### src/rtl/triple_sweep_pkg.sv
`default_nettype none
// ============================================================================
// Module   : triple_sweep_pkg
// Brief    : Shared widths, FSM encoding and tag record for triple_sweep.
// Revision : 1.0
// ============================================================================
package triple_sweep_pkg;

    localparam int IDX_W = 15;
    localparam int OPW   = 5;

    localparam logic [1:0] IDLE  = 2'd0;
    localparam logic [1:0] SWEEP = 2'd1;
    localparam logic [1:0] DRAIN = 2'd2;
    localparam logic [1:0] DONE  = 2'd3;

    typedef struct packed {
        logic             valid;
        logic [IDX_W-1:0] idx;
    } tag_t;

endpackage
`default_nettype wire

### src/rtl/hit_fifo.sv
`default_nettype none
// ============================================================================
// Module   : hit_fifo
// Brief    : Synchronous FIFO with flush; pointers carry one wrap bit.
// Revision : 1.0
// ============================================================================
module hit_fifo #(
    parameter int DEPTH = 8,
    parameter int WIDTH = 15
) (
    input  logic                     clk,
    input  logic                     rst_n,
    input  logic                     flush,
    input  logic                     push,
    input  logic                     pop,
    input  logic [WIDTH-1:0]         din,
    output logic [WIDTH-1:0]         dout,
    output logic                     full,
    output logic                     empty,
    output logic [$clog2(DEPTH):0]   count
);

    localparam int c_aw = $clog2(DEPTH);

    logic [WIDTH-1:0] r_mem [DEPTH];
    logic [c_aw:0]    r_wptr;
    logic [c_aw:0]    r_rptr;
    logic             w_do_pop;
    logic             w_do_push;

    assign count     = r_wptr - r_rptr;
    assign empty     = (r_wptr == r_rptr);
    assign full      = (count == (c_aw+1)'(DEPTH));
    assign w_do_pop  = pop && !empty;
    // A full FIFO still takes a push when the head leaves in the same cycle.
    assign w_do_push = push && (!full || w_do_pop);
    assign dout      = empty ? '0 : r_mem[r_rptr[c_aw-1:0]];

    always_ff @(posedge clk) begin
        if (!rst_n || flush) begin
            r_wptr <= '0;
            r_rptr <= '0;
        end else begin
            if (w_do_push) r_wptr <= r_wptr + (c_aw+1)'(1);
            if (w_do_pop)  r_rptr <= r_rptr + (c_aw+1)'(1);
        end
    end

    always_ff @(posedge clk) begin
        if (w_do_push) r_mem[r_wptr[c_aw-1:0]] <= din;
    end

endmodule
`default_nettype wire

### src/rtl/triple_sweep.sv
`default_nettype none
// ============================================================================
// Module   : triple_sweep
// Brief    : Sweeps all 5-bit (a,b,c) triples, counts sig hits, queues hits.
// Revision : 1.0
// ============================================================================
module triple_sweep
    import triple_sweep_pkg::*;
#(
    parameter int LAT        = 2,
    parameter int FIFO_DEPTH = 8
) (
    input  logic             clk,
    input  logic             rst_n,
    input  logic             start,
    output logic             busy,
    output logic             done,
    output logic [OPW-1:0]   a,
    output logic [OPW-1:0]   b,
    output logic [OPW-1:0]   c,
    input  logic             sig,
    output logic [15:0]      hit_count,
    output logic             overflow,
    output logic             hit_valid,
    input  logic             hit_ready,
    output logic [IDX_W-1:0] hit_data
);

    localparam logic [3:0] c_drain_last = 4'(LAT-1);

    logic [1:0]                    r_state;
    logic [1:0]                    w_next_state;
    logic [IDX_W-1:0]              r_idx;
    logic [3:0]                    r_drain;
    logic [15:0]                   r_hit_count;
    logic                          r_overflow;
    tag_t                          r_tag [LAT];

    logic                          w_start_sweep;
    logic                          w_last_idx;
    logic                          w_hit;
    logic                          w_pop;
    logic                          w_drop;
    logic                          w_full;
    logic                          w_empty;
    logic [$clog2(FIFO_DEPTH):0]   w_count;

    assign w_start_sweep = (r_state == IDLE) && start;
    assign w_last_idx    = (r_idx == '1);
    assign w_hit         = r_tag[LAT-1].valid && sig;
    assign w_pop         = hit_ready && !w_empty;
    assign w_drop        = w_hit && w_full && !w_pop;

    always_ff @(posedge clk) begin
        if (!rst_n) r_state <= IDLE;
        else        r_state <= w_next_state;
    end

    always_comb begin
        w_next_state = r_state;
        case (r_state)
            IDLE:    if (start) w_next_state = SWEEP;
            SWEEP:   if (w_last_idx) w_next_state = DRAIN;
            DRAIN:   if (r_drain == c_drain_last) w_next_state = DONE;
            DONE:    w_next_state = IDLE;
            default: w_next_state = IDLE;
        endcase
    end

    always_comb begin
        busy = 1'b0;
        done = 1'b0;
        case (r_state)
            SWEEP, DRAIN: busy = 1'b1;
            DONE:         done = 1'b1;
            default:      ;
        endcase
    end

    always_ff @(posedge clk) begin
        if (!rst_n) begin
            r_idx       <= '0;
            r_drain     <= '0;
            r_hit_count <= '0;
            r_overflow  <= 1'b0;
        end else begin
            if (w_start_sweep) begin
                r_idx       <= '0;
                r_hit_count <= '0;
                r_overflow  <= 1'b0;
            end else begin
                // idx parks on the last triple so there is no second pass.
                if (r_state == SWEEP && !w_last_idx) r_idx <= r_idx + IDX_W'(1);
                if (w_hit)  r_hit_count <= r_hit_count + 16'd1;
                if (w_drop) r_overflow  <= 1'b1;
            end
            r_drain <= (r_state == DRAIN) ? r_drain + 4'd1 : 4'd0;
        end
    end

    // Tag shift register: the last stage lines up with the sig of its triple.
    always_ff @(posedge clk) begin
        if (!rst_n) begin
            for (int i = 0; i < LAT; i++) r_tag[i] <= '0;
        end else begin
            r_tag[0] <= '{valid: (r_state == SWEEP), idx: r_idx};
            for (int i = LAT-1; i > 0; i--) r_tag[i] <= r_tag[i-1];
        end
    end

    hit_fifo #(
        .DEPTH (FIFO_DEPTH),
        .WIDTH (IDX_W)
    ) u_hit_fifo (
        .clk   (clk),
        .rst_n (rst_n),
        .flush (w_start_sweep),
        .push  (w_hit),
        .pop   (w_pop),
        .din   (r_tag[LAT-1].idx),
        .dout  (hit_data),
        .full  (w_full),
        .empty (w_empty),
        .count (w_count)
    );

    assign a         = r_idx[14:10];
    assign b         = r_idx[9:5];
    assign c         = r_idx[4:0];
    assign hit_count = r_hit_count;
    assign overflow  = r_overflow;
    assign hit_valid = (w_count != '0);

endmodule
`default_nettype wire
### config.mk
export PLATFORM = asap7
export DESIGN_NAME = triple_sweep
export DESIGN_NICKNAME = d
export VERILOG_FILES = /design/src/rtl/triple_sweep_pkg.sv /design/src/rtl/hit_fifo.sv /design/src/rtl/triple_sweep.sv
export SDC_FILE = /design/constraint.sdc
export NUM_CORES = 1
export LEC_CHECK = 0
export ABC_AREA = 1
export BUFFER_PORTS_ARGS = -buffer_cell BUFx2_ASAP7_75t_R
export CORE_ASPECT_RATIO = 0.8
export CORE_MARGIN = 1
export CORE_UTILIZATION = 30
export CORNER = BC
export CTS_CLUSTER_DIAMETER = 8
export DETAILED_ROUTE_END_ITERATION = 16
export PLACE_DENSITY = 0.49
export SYNTH_ARGS = -nofsm -noshare
export SYNTH_HDL_FRONTEND = slang
export SYNTH_SLANG_ARGS = --single-unit
### constraint.sdc
# times in ps, capacitances in fF
create_clock -name clk -period 610 [get_ports clk]
set_clock_uncertainty 15 [all_clocks]
set_input_delay 61 -clock clk [delete_from_list [all_inputs] [get_ports clk]]
set_output_delay 61 -clock clk [all_outputs]
set_load 5 [all_outputs]
==> results of run 1 <==
## worst min-delay path, cell delays in order
cell and delay [ps]:
BUFx2 10, BUFx2 14, AND3x1 12
## cells in the mapped netlist
library cell | n | share of area (%)
AND2x2 | 10 | 0.62
AND3x1 | 39 | 2.4
AND4x1 | 2 | 0.14
AO21x1 | 100 | 6.2
AOI211x1 | 16 | 2.0
AOI21x1 | 26 | 2.1
BUFx12f | 1 | 0.18
BUFx2 | 59 | 3.0
BUFx3 | 12 | 0.74
BUFx6f | 8 | 0.82
DFFHQNx1 | 201 | 41
INVx1 | 183 | 5.6
INVx2 | 4 | 0.16
INVx3 | 1 | 0.051
NAND2x1 | 47 | 2.9
NAND2x2 | 8 | 0.82
NAND3x1 | 3 | 0.34
NAND3x2 | 1 | 0.21
NOR2x1 | 68 | 4.2
NOR2x2 | 3 | 0.31
NOR3x1 | 2 | 0.23
OA211x2 | 2 | 0.16
OA21x2 | 39 | 2.8
OA31x2 | 1 | 0.15
OAI21x1 | 253 | 21
OR3x1 | 2 | 0.12
OR4x1 | 2 | 0.14
XNOR2x2 | 3 | 0.34
XOR2x1 | 1 | 0.12
XOR2x2 | 10 | 1.1
## cells by family after synthesis
family	synth area share [%]
buffers and inverters	10.6
xor gates and xnor gates	1.59
and+or+nand+nor	12.4
AOI/OAI and AO/OA	34.1
DFF	41.2
## per-stage QoR
| stage | utilization, % | cell area, µm² |
|---|---|---|
| floorplan | - | 142 |
| global placement | 30.9 | 144 |
| detailed placement | 30.9 | 144 |
| CTS | 32.5 | 151 |
| global route | 32.5 | 151 |
| finish | 32.5 | 151 |
## power by group through the flow
stage | clock network (W) | registers [W] | logic [W]
after CTS | 0.000489 | 0.000512 | 0.0000675
after global routing | 0.000504 | 0.000512 | 0.0000700
after global placement | 0 | 0.000528 | 0.0000657
after detailed placement | 0 | 0.000528 | 0.0000672
after floorplan | 0 | 0.000526 | 0.0000613
final | 0.000483 | 0.000512 | 0.0000665
## worst paths after layout
check                  startpoint  depth (start not counted)  slack, ps                endpoint
max                     flip-flop                          6        146             hit_data[1]
max reg2reg  u_hit_fifo.r_rptr[0]                          7        226  u_hit_fifo.r_mem[0][7]
min reg2reg          r_tag[0][12]                          1         18            r_tag[0][28]
min                         rst_n                          3          7              r_state[1]
## layout make-up
cell class / count / area share, %
timing repair buffer: 60 / 2.98
inverter: 188 / 5.49
multi-input combinational: 638 / 45.2
tap: 142 / 2.74
sequential: 201 / 38.7
clock buffer: 22 / 3.64
clock inverter: 7 / 1.19
## routing by layer
metal  track usage (%)  vias up
M7                   0        -
M6                   0        0
M5               0.991        0
M4                1.65       52
M3                11.9      263
M2                16.7     5083
M1                   -     3567
## sequential cells by signal (all words and copies together) (netlist names), named ones only
name               cells
hit_count             16
overflow               1
r_drain                4
r_idx                 15
r_state                2
r_tag                 32
u_hit_fifo.r_mem     120
u_hit_fifo.r_rptr      4
u_hit_fifo.r_wptr      4
==> flow_metrics.py, run 1 <==
metrics = {
    "sta": {
        "slew_viol_final": 0,
        "rsz0062_at_grt": "false",
        "fin_crit_sh_pct": 76.1,
        "min_period_ps": 464,
        "tns_ps": 0,
        "timing.final.hold_violations": 0,
        "setup_ws_ps": 146,
        "setup_viol": 0,
        "tightestPinTransition_ps": 261,
        "whs_ps": 6.76,
        "maxSlewHeadroom_pct": 18.4,
        "fmax_mhz": 2160,
    },
    "floorplan": {
        "ioPinCount": 55,
        "initial_core_util_pct": 30.5,
        "rows": 71,
        "fp.dieW_um": 26.3,
        "die-height_um": 21.5,
        "fp.coreArea_um2": 466,
        "die-area_um2": 565,
    },
    "routing": {
        "first_pass_iters": 3,
        "viasPerCell": 7.13,
        "antenna_left": 0,
        "wl_m3_um": 1360,
        "drc": 0,
        "num_vias": 8965,
        "top_layer_used": "M5",
        "wl_per_cell_um": 2.43,
        "drt-m2-wl_um": 1460,
        "first_iter_violations": 130,
        "m4_length_um": 172,
        "routed_wl_um": 3050,
    },
    "clock_tree": {
        "postCtsHoldBufs": 1,
        "clock_tree.buffer_depth": 3,
        "clk_pin_slew_worst_paths_ps": 13,
        "clkLatencyLatePin_ps": 64,
        "postCtsSetupBuffers": 0,
        "clock-sinks": 201,
        "cts_tree": "done",
        "root_buffer": "BUFx8",
        "post_cts_resized": 0,
        "cts.htree.levels": 1,
        "cts_made_buffers": 17,
    },
    "final_layout": {
        "fillers": 2100,
        "multi_input_area_um2": 68.4,
        "drive_gt1_share_pct": 15.4,
        "final-seq-area_um2": 58.6,
        "final_common_cell": "OAI21x1",
        "area_growth_pct": 6.46,
        "n_antenna_cell": 0,
        "fin_cells": 1258,
        "layout_common_cells": "OAI21x1, DFFHQNx1, INVx1",
        "finalNetCount": 1111,
    },
    "power_and_ir_drop": {
        "p_total_w": 0.00106,
        "p_int_w": 0.000789,
        "leakage_nw": 92.5,
        "seqPwrFrac_pct": 48.2,
        "p_switching_w": 0.000272,
        "power_density_nw_per_um2": 7010,
        "vdd_ir_drop_max_uv": 1980,
        "pwr-share-clk_pct": 45.5,
        "p_sw_share_pct": 25.7,
        "pwr-share-comb_pct": 6.3,
    },
    "global_route": {
        "grt_pass1_vias": 7926,
        "gr-total-overflow": 0,
        "grt_max_degree": 54,
        "grt_pass1_wl_um": 4530,
        "grt.total_usage_pct": 6.41,
    },
    "worst_setup_path": {
        "critical_path_class": "reg -> out",
        "worstPathMaxFanout": 31,
        "critPathCaptureType": "output port",
        "cp_cell_sequence": "INVx1 -> AO21x1 -> AO21x1 -> AND3x1 -> AOI211x1 -> BUFx2",
        "worst_path_most_repeated_cell": "AO21x1",
        "cp-start-kind": "flip-flop",
        "crit_buf_inv": 2,
        "worstPathRequired_ps": 534,
        "cpPeakStageDelay_ps": 104,
        "worstPathArrival_ps": 388,
        "cpMaxStageDelayCell": "INVx1",
        "cp_top_family": "buffers and inverters",
    },
    "logic_synthesis": {
        "yosysSeqAreaShare_pct": 41.2,
        "ys_types": 30,
        "syn-num-nets": 1112,
        "syn-instance-count": 1107,
        "ys_ff_latch": 201,
        "yosysWarnings": 1,
        "synth_area_um2": 142,
        "syn_area_per_cell_um2": 0.128,
    },
    "place": {
        "pre_cts_ws_ps": 212,
        "portBuffers": 54,
        "hpwl_um": 2000,
        "placed_cells": 1228,
        "globalplace.congestion": 0.542,
    },
    "worst_hold_path": {
        "hold_class": "in -> reg",
    },
    "status": {
        "outcome": "finished clean",
    },
    "run": {
        "maxCapViolCount": 0,
    },
}
(Power assumes the default switching activity.)
==> run 2: changes to the inputs <==
ABC_AREA = 0   (was 1)
PLACE_DENSITY = 0.51   (was 0.49)
clock period = 400 ps   (was 610 ps; I/O delays follow)
==> run 2 against run 1 <==
Setup slack worse by 110 ps; global-route usage is 0.37 points lower; clock power increased by 61%; largest cell class unchanged.
==> flow_metrics.py, run 2 <==
metrics = {
    "status": {
        "outcome": "finished clean",
    },
    "logic_synthesis": {
        "yosysWarnings": 1,
        "yosysSeqAreaShare_pct": 44.9,
        "synthTopCellsByArea": "DFFHQNx1, AOI21x1, AND3x1",
        "netlist_top_cells_count": "DFFHQNx1, AND3x1, AOI21x1, INVx1, NAND2x1",
        "yosys.area.top_type": "DFFHQNx1",
        "syn-instance-count": 984,
        "synth_area_um2": 130,
        "synth_top_area_share_pct": 44.9,
        "ys_types": 29,
        "syn_area_per_cell_um2": 0.133,
        "yosysMostFrequentCell": "DFFHQNx1",
        "ys_ff_latch": 201,
        "syn-num-nets": 989,
        "synth_top_flop_cell": "DFFHQNx1",
        "async_flop_share_pct": 0,
    },
    "routing": {
        "antenna_left": 0,
        "drc": 0,
        "viasPerCell": 7.22,
        "num_vias": 8363,
        "first_iter_violations": 175,
        "routed_wl_um": 2680,
        "first_pass_iters": 4,
        "wl_per_cell_um": 2.31,
    },
    "floorplan": {
        "fp.dieW_um": 25.3,
        "die-height_um": 20.6,
        "fp.coreArea_um2": 427,
        "die-area_um2": 523,
        "initial_core_util_pct": 30.5,
        "ioPinCount": 55,
        "rows": 68,
    },
    "clock_tree": {
        "root_buffer": "BUFx8",
        "clk_pin_slew_worst_paths_ps": 14,
        "clkLatencyLatePin_ps": 66,
        "cts.htree.levels": 1,
        "cts_made_buffers": 16,
        "clock-sinks": 201,
        "postCtsSetupBuffers": 0,
        "cts_tree": "done",
        "clock_tree.buffer_depth": 3,
    },
    "worst_setup_path": {
        "cp_top_family": "flip-flops",
        "worst_path_most_repeated_cell": "OA211x2",
        "crit_cells": 6,
        "cpMaxStageDelayCell": "DFFHQNx2",
        "cpPeakStageDelay_ps": 79,
        "cp_cell_sequence": "BUFx6f -> NAND2x1 -> OA211x2 -> OR3x1 -> OA211x2 -> BUFx2",
        "timing.reg2reg.setup_slack_ps": 82,
        "worstPathRequired_ps": 345,
        "crit_buf_inv": 2,
        "critical_path_class": "reg -> out",
        "worstPathMaxFanout": 46,
        "worstPathArrival_ps": 308,
        "cp-start-kind": "flip-flop",
        "reg2reg_depth": 5,
        "critPathCaptureType": "output port",
    },
    "worst_hold_path": {
        "min_path_cells": 5,
        "hold_class": "in -> reg",
    },
    "sta": {
        "slew_viol_final": 0,
        "fin_crit_sh_pct": 90.7,
        "maxSlewHeadroom_pct": 55.1,
        "timing.final.hold_violations": 0,
        "fmax_mhz": 2760,
        "tns_ps": 0,
        "tightestPinTransition_ps": 144,
        "whs_ps": 4.12,
        "rsz0062_at_grt": "false",
        "min_period_ps": 363,
        "setup_viol": 0,
    },
    "final_layout": {
        "area_growth_pct": 9.39,
        "n_antenna_cell": 0,
        "finalNetCount": 1018,
        "final_common_cell": "DFFHQNx1",
        "drive_gt1_share_pct": 25.8,
        "largest_reg_flops": 120,
        "layout_common_cells": "DFFHQNx1, AND3x1, AOI21x1",
    },
    "global_route": {
        "grt_max_degree": 48,
        "grt_pass1_wl_um": 4090,
        "grt.total_usage_pct": 6.04,
        "gr-total-overflow": 0,
        "grt_pass1_vias": 7497,
    },
    "place": {
        "hpwl_um": 1830,
        "portBuffers": 54,
        "globalplace.congestion": 0.529,
    },
    "power_and_ir_drop": {
        "leakage_nw": 98.8,
        "power_density_nw_per_um2": 12500,
        "vdd_ir_drop_max_uv": 3330,
    },
    "run": {
        "maxCapViolCount": 0,
    },
}
==> run 2: cell families after synthesis <==
kind of cell    after synthesis  share of synthesized area [%]
simple gates                367                           25.2
xor+xnor                     24                           2.95
compound gates              217                           19.1
buf+inv                     175                           7.83
flops                       201                           44.9
==> run 2: per-layer routing <==
layer,global-route usage (%),up-vias,wire [µm]
M6,0,0,0
M2,16.4,4656,1310
M4,1.48,61,140
M1,-,3357,-
M5,1.01,0,64
M3,10.7,289,1160
M7,0,-,0
==> run 2: final timing paths <==
| kind | start | end |
|---|---|---|
| worst min register to register | r_tag[0][8] | r_tag[0][24] |
| worst max register to register | u_hit_fifo.r_wptr[0] | u_hit_fifo.r_mem[6][0] |
| worst max-delay path | flip-flop | hit_data[14] |
| worst min-delay path | start | r_state[0] |
==> run 2: area by class of cell <==
class | instances | area, µm²
fillers | 1972 | 285
flip-flops and latches | 201 | 58.6
multi-input cells | 608 | 61.6
clock inverters | 8 | 1.72
well taps | 136 | 3.97
repair buffers | 78 | 6.27
inverters | 108 | 4.72
clock buffers | 20 | 5.76
==> run 2: power breakdown <==
group | switching [W] | total, W | internal, W
sequential | 0.0000337 | 0.000852 | 0.000818
clock | 0.000345 | 0.000776 | 0.000431
combinational | 0.0000658 | 0.000158 | 0.0000922
total | 0.000444 | 0.00179 | 0.00134
==> run 2: through the flow <==
| stage | std cells | total power, W | setup WS, ps | area, µm² | utilization [%] |
|---|---|---|---|---|---|
| CTS | 1157 | 0.00180 | 40.5 | 143 | 33.4 |
| detailed placement | 1123 | 0.00104 | 103 | 135 | 31.5 |
| global placement | 1122 | 0.00103 | 108 | 134 | 31.4 |
| finish | 1159 | 0.00179 | 37.3 | 143 | 33.4 |
| floorplan | 984 | 0.00101 | 168 | 130 | - |
| global route | 1159 | 0.00183 | 27.6 | 143 | 33.4 |
==> run 2: what timing repair did <==
action,CTS,global route
hold endpoints to repair,23,5
gates resized for setup,0,0
hold buffers,6,2
==> run 2: worst register-to-register path, stage delays in order (launching register included) <==
cell	delay, ps
DFFHQNx1	57
XOR2x2	31
OR5x1	54
BUFx6f	31
NAND2x1	104
AOI21x1	18
==> run 3: changes to the inputs <==
SYNTH_HIERARCHICAL = 1   (was not set)
SYNTH_MINIMUM_KEEP_SIZE = 0   (was not set)
==> run 3 against run 2 <==
Die area grew 0.52%; cell count grew 2.8%; global-route usage shrank 0.19 points; design area shrank 1.1%; total power shrank 13%; sequential share of layout area grew 0.46 points; critical endpoint is now hit_data[8]; largest power group unchanged; highest routed layer unchanged.
==> flow_metrics.py, run 3 <==
metrics = {
    "worst_setup_path": {
        "worstPathMaxFanout": 67,
        "critPathCaptureType": "output port",
        "worstPathArrival_ps": 287,
        "cp_cell_sequence": "BUFx6f -> OA211x2 -> OR3x1 -> AND3x1 -> BUFx2",
        "cpMaxStageDelayCell": "OA211x2",
        "worstPathRequired_ps": 345,
        "critical_path_class": "reg -> out",
        "cp-start-kind": "flip-flop",
        "cpPeakStageDelay_ps": 52,
    },
    "power_and_ir_drop": {
        "p_switching_w": 0.000365,
        "p_int_w": 0.00118,
        "pwr-share-clk_pct": 39.9,
        "leakage_nw": 99.2,
        "power_density_nw_per_um2": 11000,
        "pwr-share-comb_pct": 7.5,
        "vdd_ir_drop_max_uv": 3880,
        "seqPwrFrac_pct": 52.6,
        "p_sw_share_pct": 23.6,
    },
    "final_layout": {
        "finalNetCount": 1055,
        "final_common_cell": "DFFHQNx1",
        "multi_input_area_um2": 61.4,
        "layout_common_cells": "DFFHQNx1, NAND2x1, INVx1",
        "drive_gt1_share_pct": 33.8,
        "final-seq-area_um2": 58.6,
        "fin_cells": 1191,
        "n_antenna_cell": 0,
        "area_growth_pct": 7.56,
        "largest_reg_flops": 120,
        "fillers": 1995,
    },
    "logic_synthesis": {
        "syn-num-nets": 1028,
        "ys_types": 38,
        "synth_area_um2": 131,
        "synth_top_flop_cell": "DFFHQNx1",
        "synth_top_area_share_pct": 44.7,
        "synth_comb_area_leader": "simple AND/OR/NAND/NOR gates",
        "yosysWarnings": 33,
        "netlist_top_cells_count": "DFFHQNx1, NAND2x1, INVx1, OA21x2, OR3x1",
        "synth-compound-area-share_pct": 18.5,
        "synthTopCellsByArea": "DFFHQNx1, NAND2x1, OA21x2",
        "synthAdderAreaFrac_pct": 0.156,
        "yosys.area.top_type": "DFFHQNx1",
        "ys_ff_latch": 201,
        "yosysSeqAreaShare_pct": 44.7,
        "syn-instance-count": 1022,
        "syn_area_per_cell_um2": 0.128,
        "async_flop_share_pct": 0,
        "yosysMostFrequentCell": "DFFHQNx1",
        "yosys.area_share.xor_xnor_pct": 2.33,
        "synth-simple-area-share_pct": 25.8,
    },
    "sta": {
        "maxSlewHeadroom_pct": 45.8,
        "tns_ps": 0,
        "tightestPinTransition_ps": 174,
        "min_period_ps": 342,
        "slew_viol_final": 0,
        "timing.final.hold_violations": 0,
        "fmax_mhz": 2920,
        "rsz0062_at_grt": "false",
        "fin_crit_sh_pct": 85.6,
        "setup_viol": 0,
    },
    "place": {
        "globalplace.congestion": 0.527,
        "hpwl_um": 1700,
        "placed_cells": 1168,
        "portBuffers": 54,
    },
    "clock_tree": {
        "cts.htree.levels": 1,
        "clk_pin_slew_worst_paths_ps": 16,
        "clock-sinks": 201,
        "postCtsSetupBuffers": 0,
        "clkLatencyLatePin_ps": 61,
        "post_cts_resized": 0,
        "cts_tree": "done",
        "root_buffer": "BUFx8",
        "clock_tree.buffer_depth": 3,
        "cts_made_buffers": 13,
        "postCtsHoldBufs": 2,
    },
    "global_route": {
        "m2_usage_pct": 16.0,
        "grt.total_usage_pct": 5.85,
        "m4_usage_pct": 1.63,
        "grt_pass1_vias": 7239,
        "grt_max_degree": 68,
        "gr-total-overflow": 0,
        "grt_pass1_wl_um": 3940,
        "grtUsagem3_pct": 10.3,
        "top_usage_layer": "M2",
    },
    "floorplan": {
        "fp.dieW_um": 25.4,
        "initial_core_util_pct": 30.6,
        "ioPinCount": 55,
        "fp.coreArea_um2": 428,
        "die-area_um2": 525,
        "rows": 68,
        "die-height_um": 20.7,
    },
    "run": {
        "maxCapViolCount": 0,
    },
    "routing": {
        "first_iter_violations": 127,
        "viasPerCell": 6.88,
        "drt-m2-wl_um": 1300,
        "antenna_left": 0,
        "wl_per_cell_um": 2.16,
        "wl_m3_um": 1090,
        "m4_length_um": 154,
        "num_vias": 8193,
        "drc": 0,
        "routed_wl_um": 2580,
        "first_pass_iters": 4,
    },
    "worst_hold_path": {
        "hold_class": "in -> reg",
    },
    "status": {
        "outcome": "finished clean",
    },
}
-- run 3: changes by cell type in the layout (fill, tap and decap cells not counted), sizes merged, moves of 24 or more --
cell   previous run  this run
AND3            140        55
NAND2            72       171
INV             113       137
OA21              5       111
OR3              39        74
AOI21           122         2
-- run 3: cells by family (layout without fill, tap and decap cells) --
family	count (synthesis)	count (layout)
fa+ha+maj	1	1
simple gates	379	379
buf+inv	196	229
flops	201	201
xor+xnor	19	19
compound gates	226	226
-- run 3: final timing paths --
kind	startpoint	to	slack, ps	depth (start not counted)
setup reg to reg	u_hit_fifo/r_wptr[1]	u_hit_fifo/r_wptr[2]	85	9
setup / recovery	flip-flop	hit_data[8]	58	5
hold / removal	rst_n	r_tag[0][0]	6	3
hold reg to reg	r_tag[0][7]	r_tag[0][23]	14	1
-- run 3: area by class of cell --
type	instances	area share, %
Clock buffer	15	3.01
Clock inverter	6	0.847
Inverter	133	4.13
Multi-Input combinational cell	625	43.5
Sequential cell	201	41.6
Tap cell	136	2.81
Timing Repair Buffer	75	4.15
-- run 3: power by group through the flow --
stage	clock network, W	logic (W)	registers [W]
2_1_floorplan	0	0.000108	0.000838
5_1_grt	0.000648	0.000121	0.000813
6_report	0.000618	0.000116	0.000813
3_3_place_gp	0	0.000115	0.000840
4_1_cts	0.000628	0.000117	0.000814
3_5_place_dp	0	0.000116	0.000840
-- run 3: stage by stage --
stage / total power (W) / hold WS [ps] / instance area [µm²] / setup WS (ps) / utilization (%)
2_1_floorplan: 0.000945 / 17.8 / 131 / 120 / -
3_3_place_gp: 0.000955 / 18.1 / 136 / 84.8 / 31.6
3_5_place_dp: 0.000956 / 18.1 / 136 / 83.6 / 31.6
4_1_cts: 0.00156 / 3.54 / 141 / 57.0 / 32.9
5_1_grt: 0.00158 / 4.38 / 141 / 46.7 / 32.9
6_report: 0.00155 / 6.33 / 141 / 57.7 / 32.9
-- run 3: routing by layer --
layer	up-vias	share of wire, %
M6	0	0
M1	3389	-
M5	0	1.3
M3	293	42
M4	35	6.0
M2	4476	51
M7	-	0
-- run 3: worst max-delay path, delay by kind of cell, from the launching register on --
family / cells / cell delay, ps
AND/OR/NAND/NOR: 2 / 35
flip-flops: 1 / 46
buffers and inverters: 2 / 40
AO/OA/AOI/OAI: 1 / 52
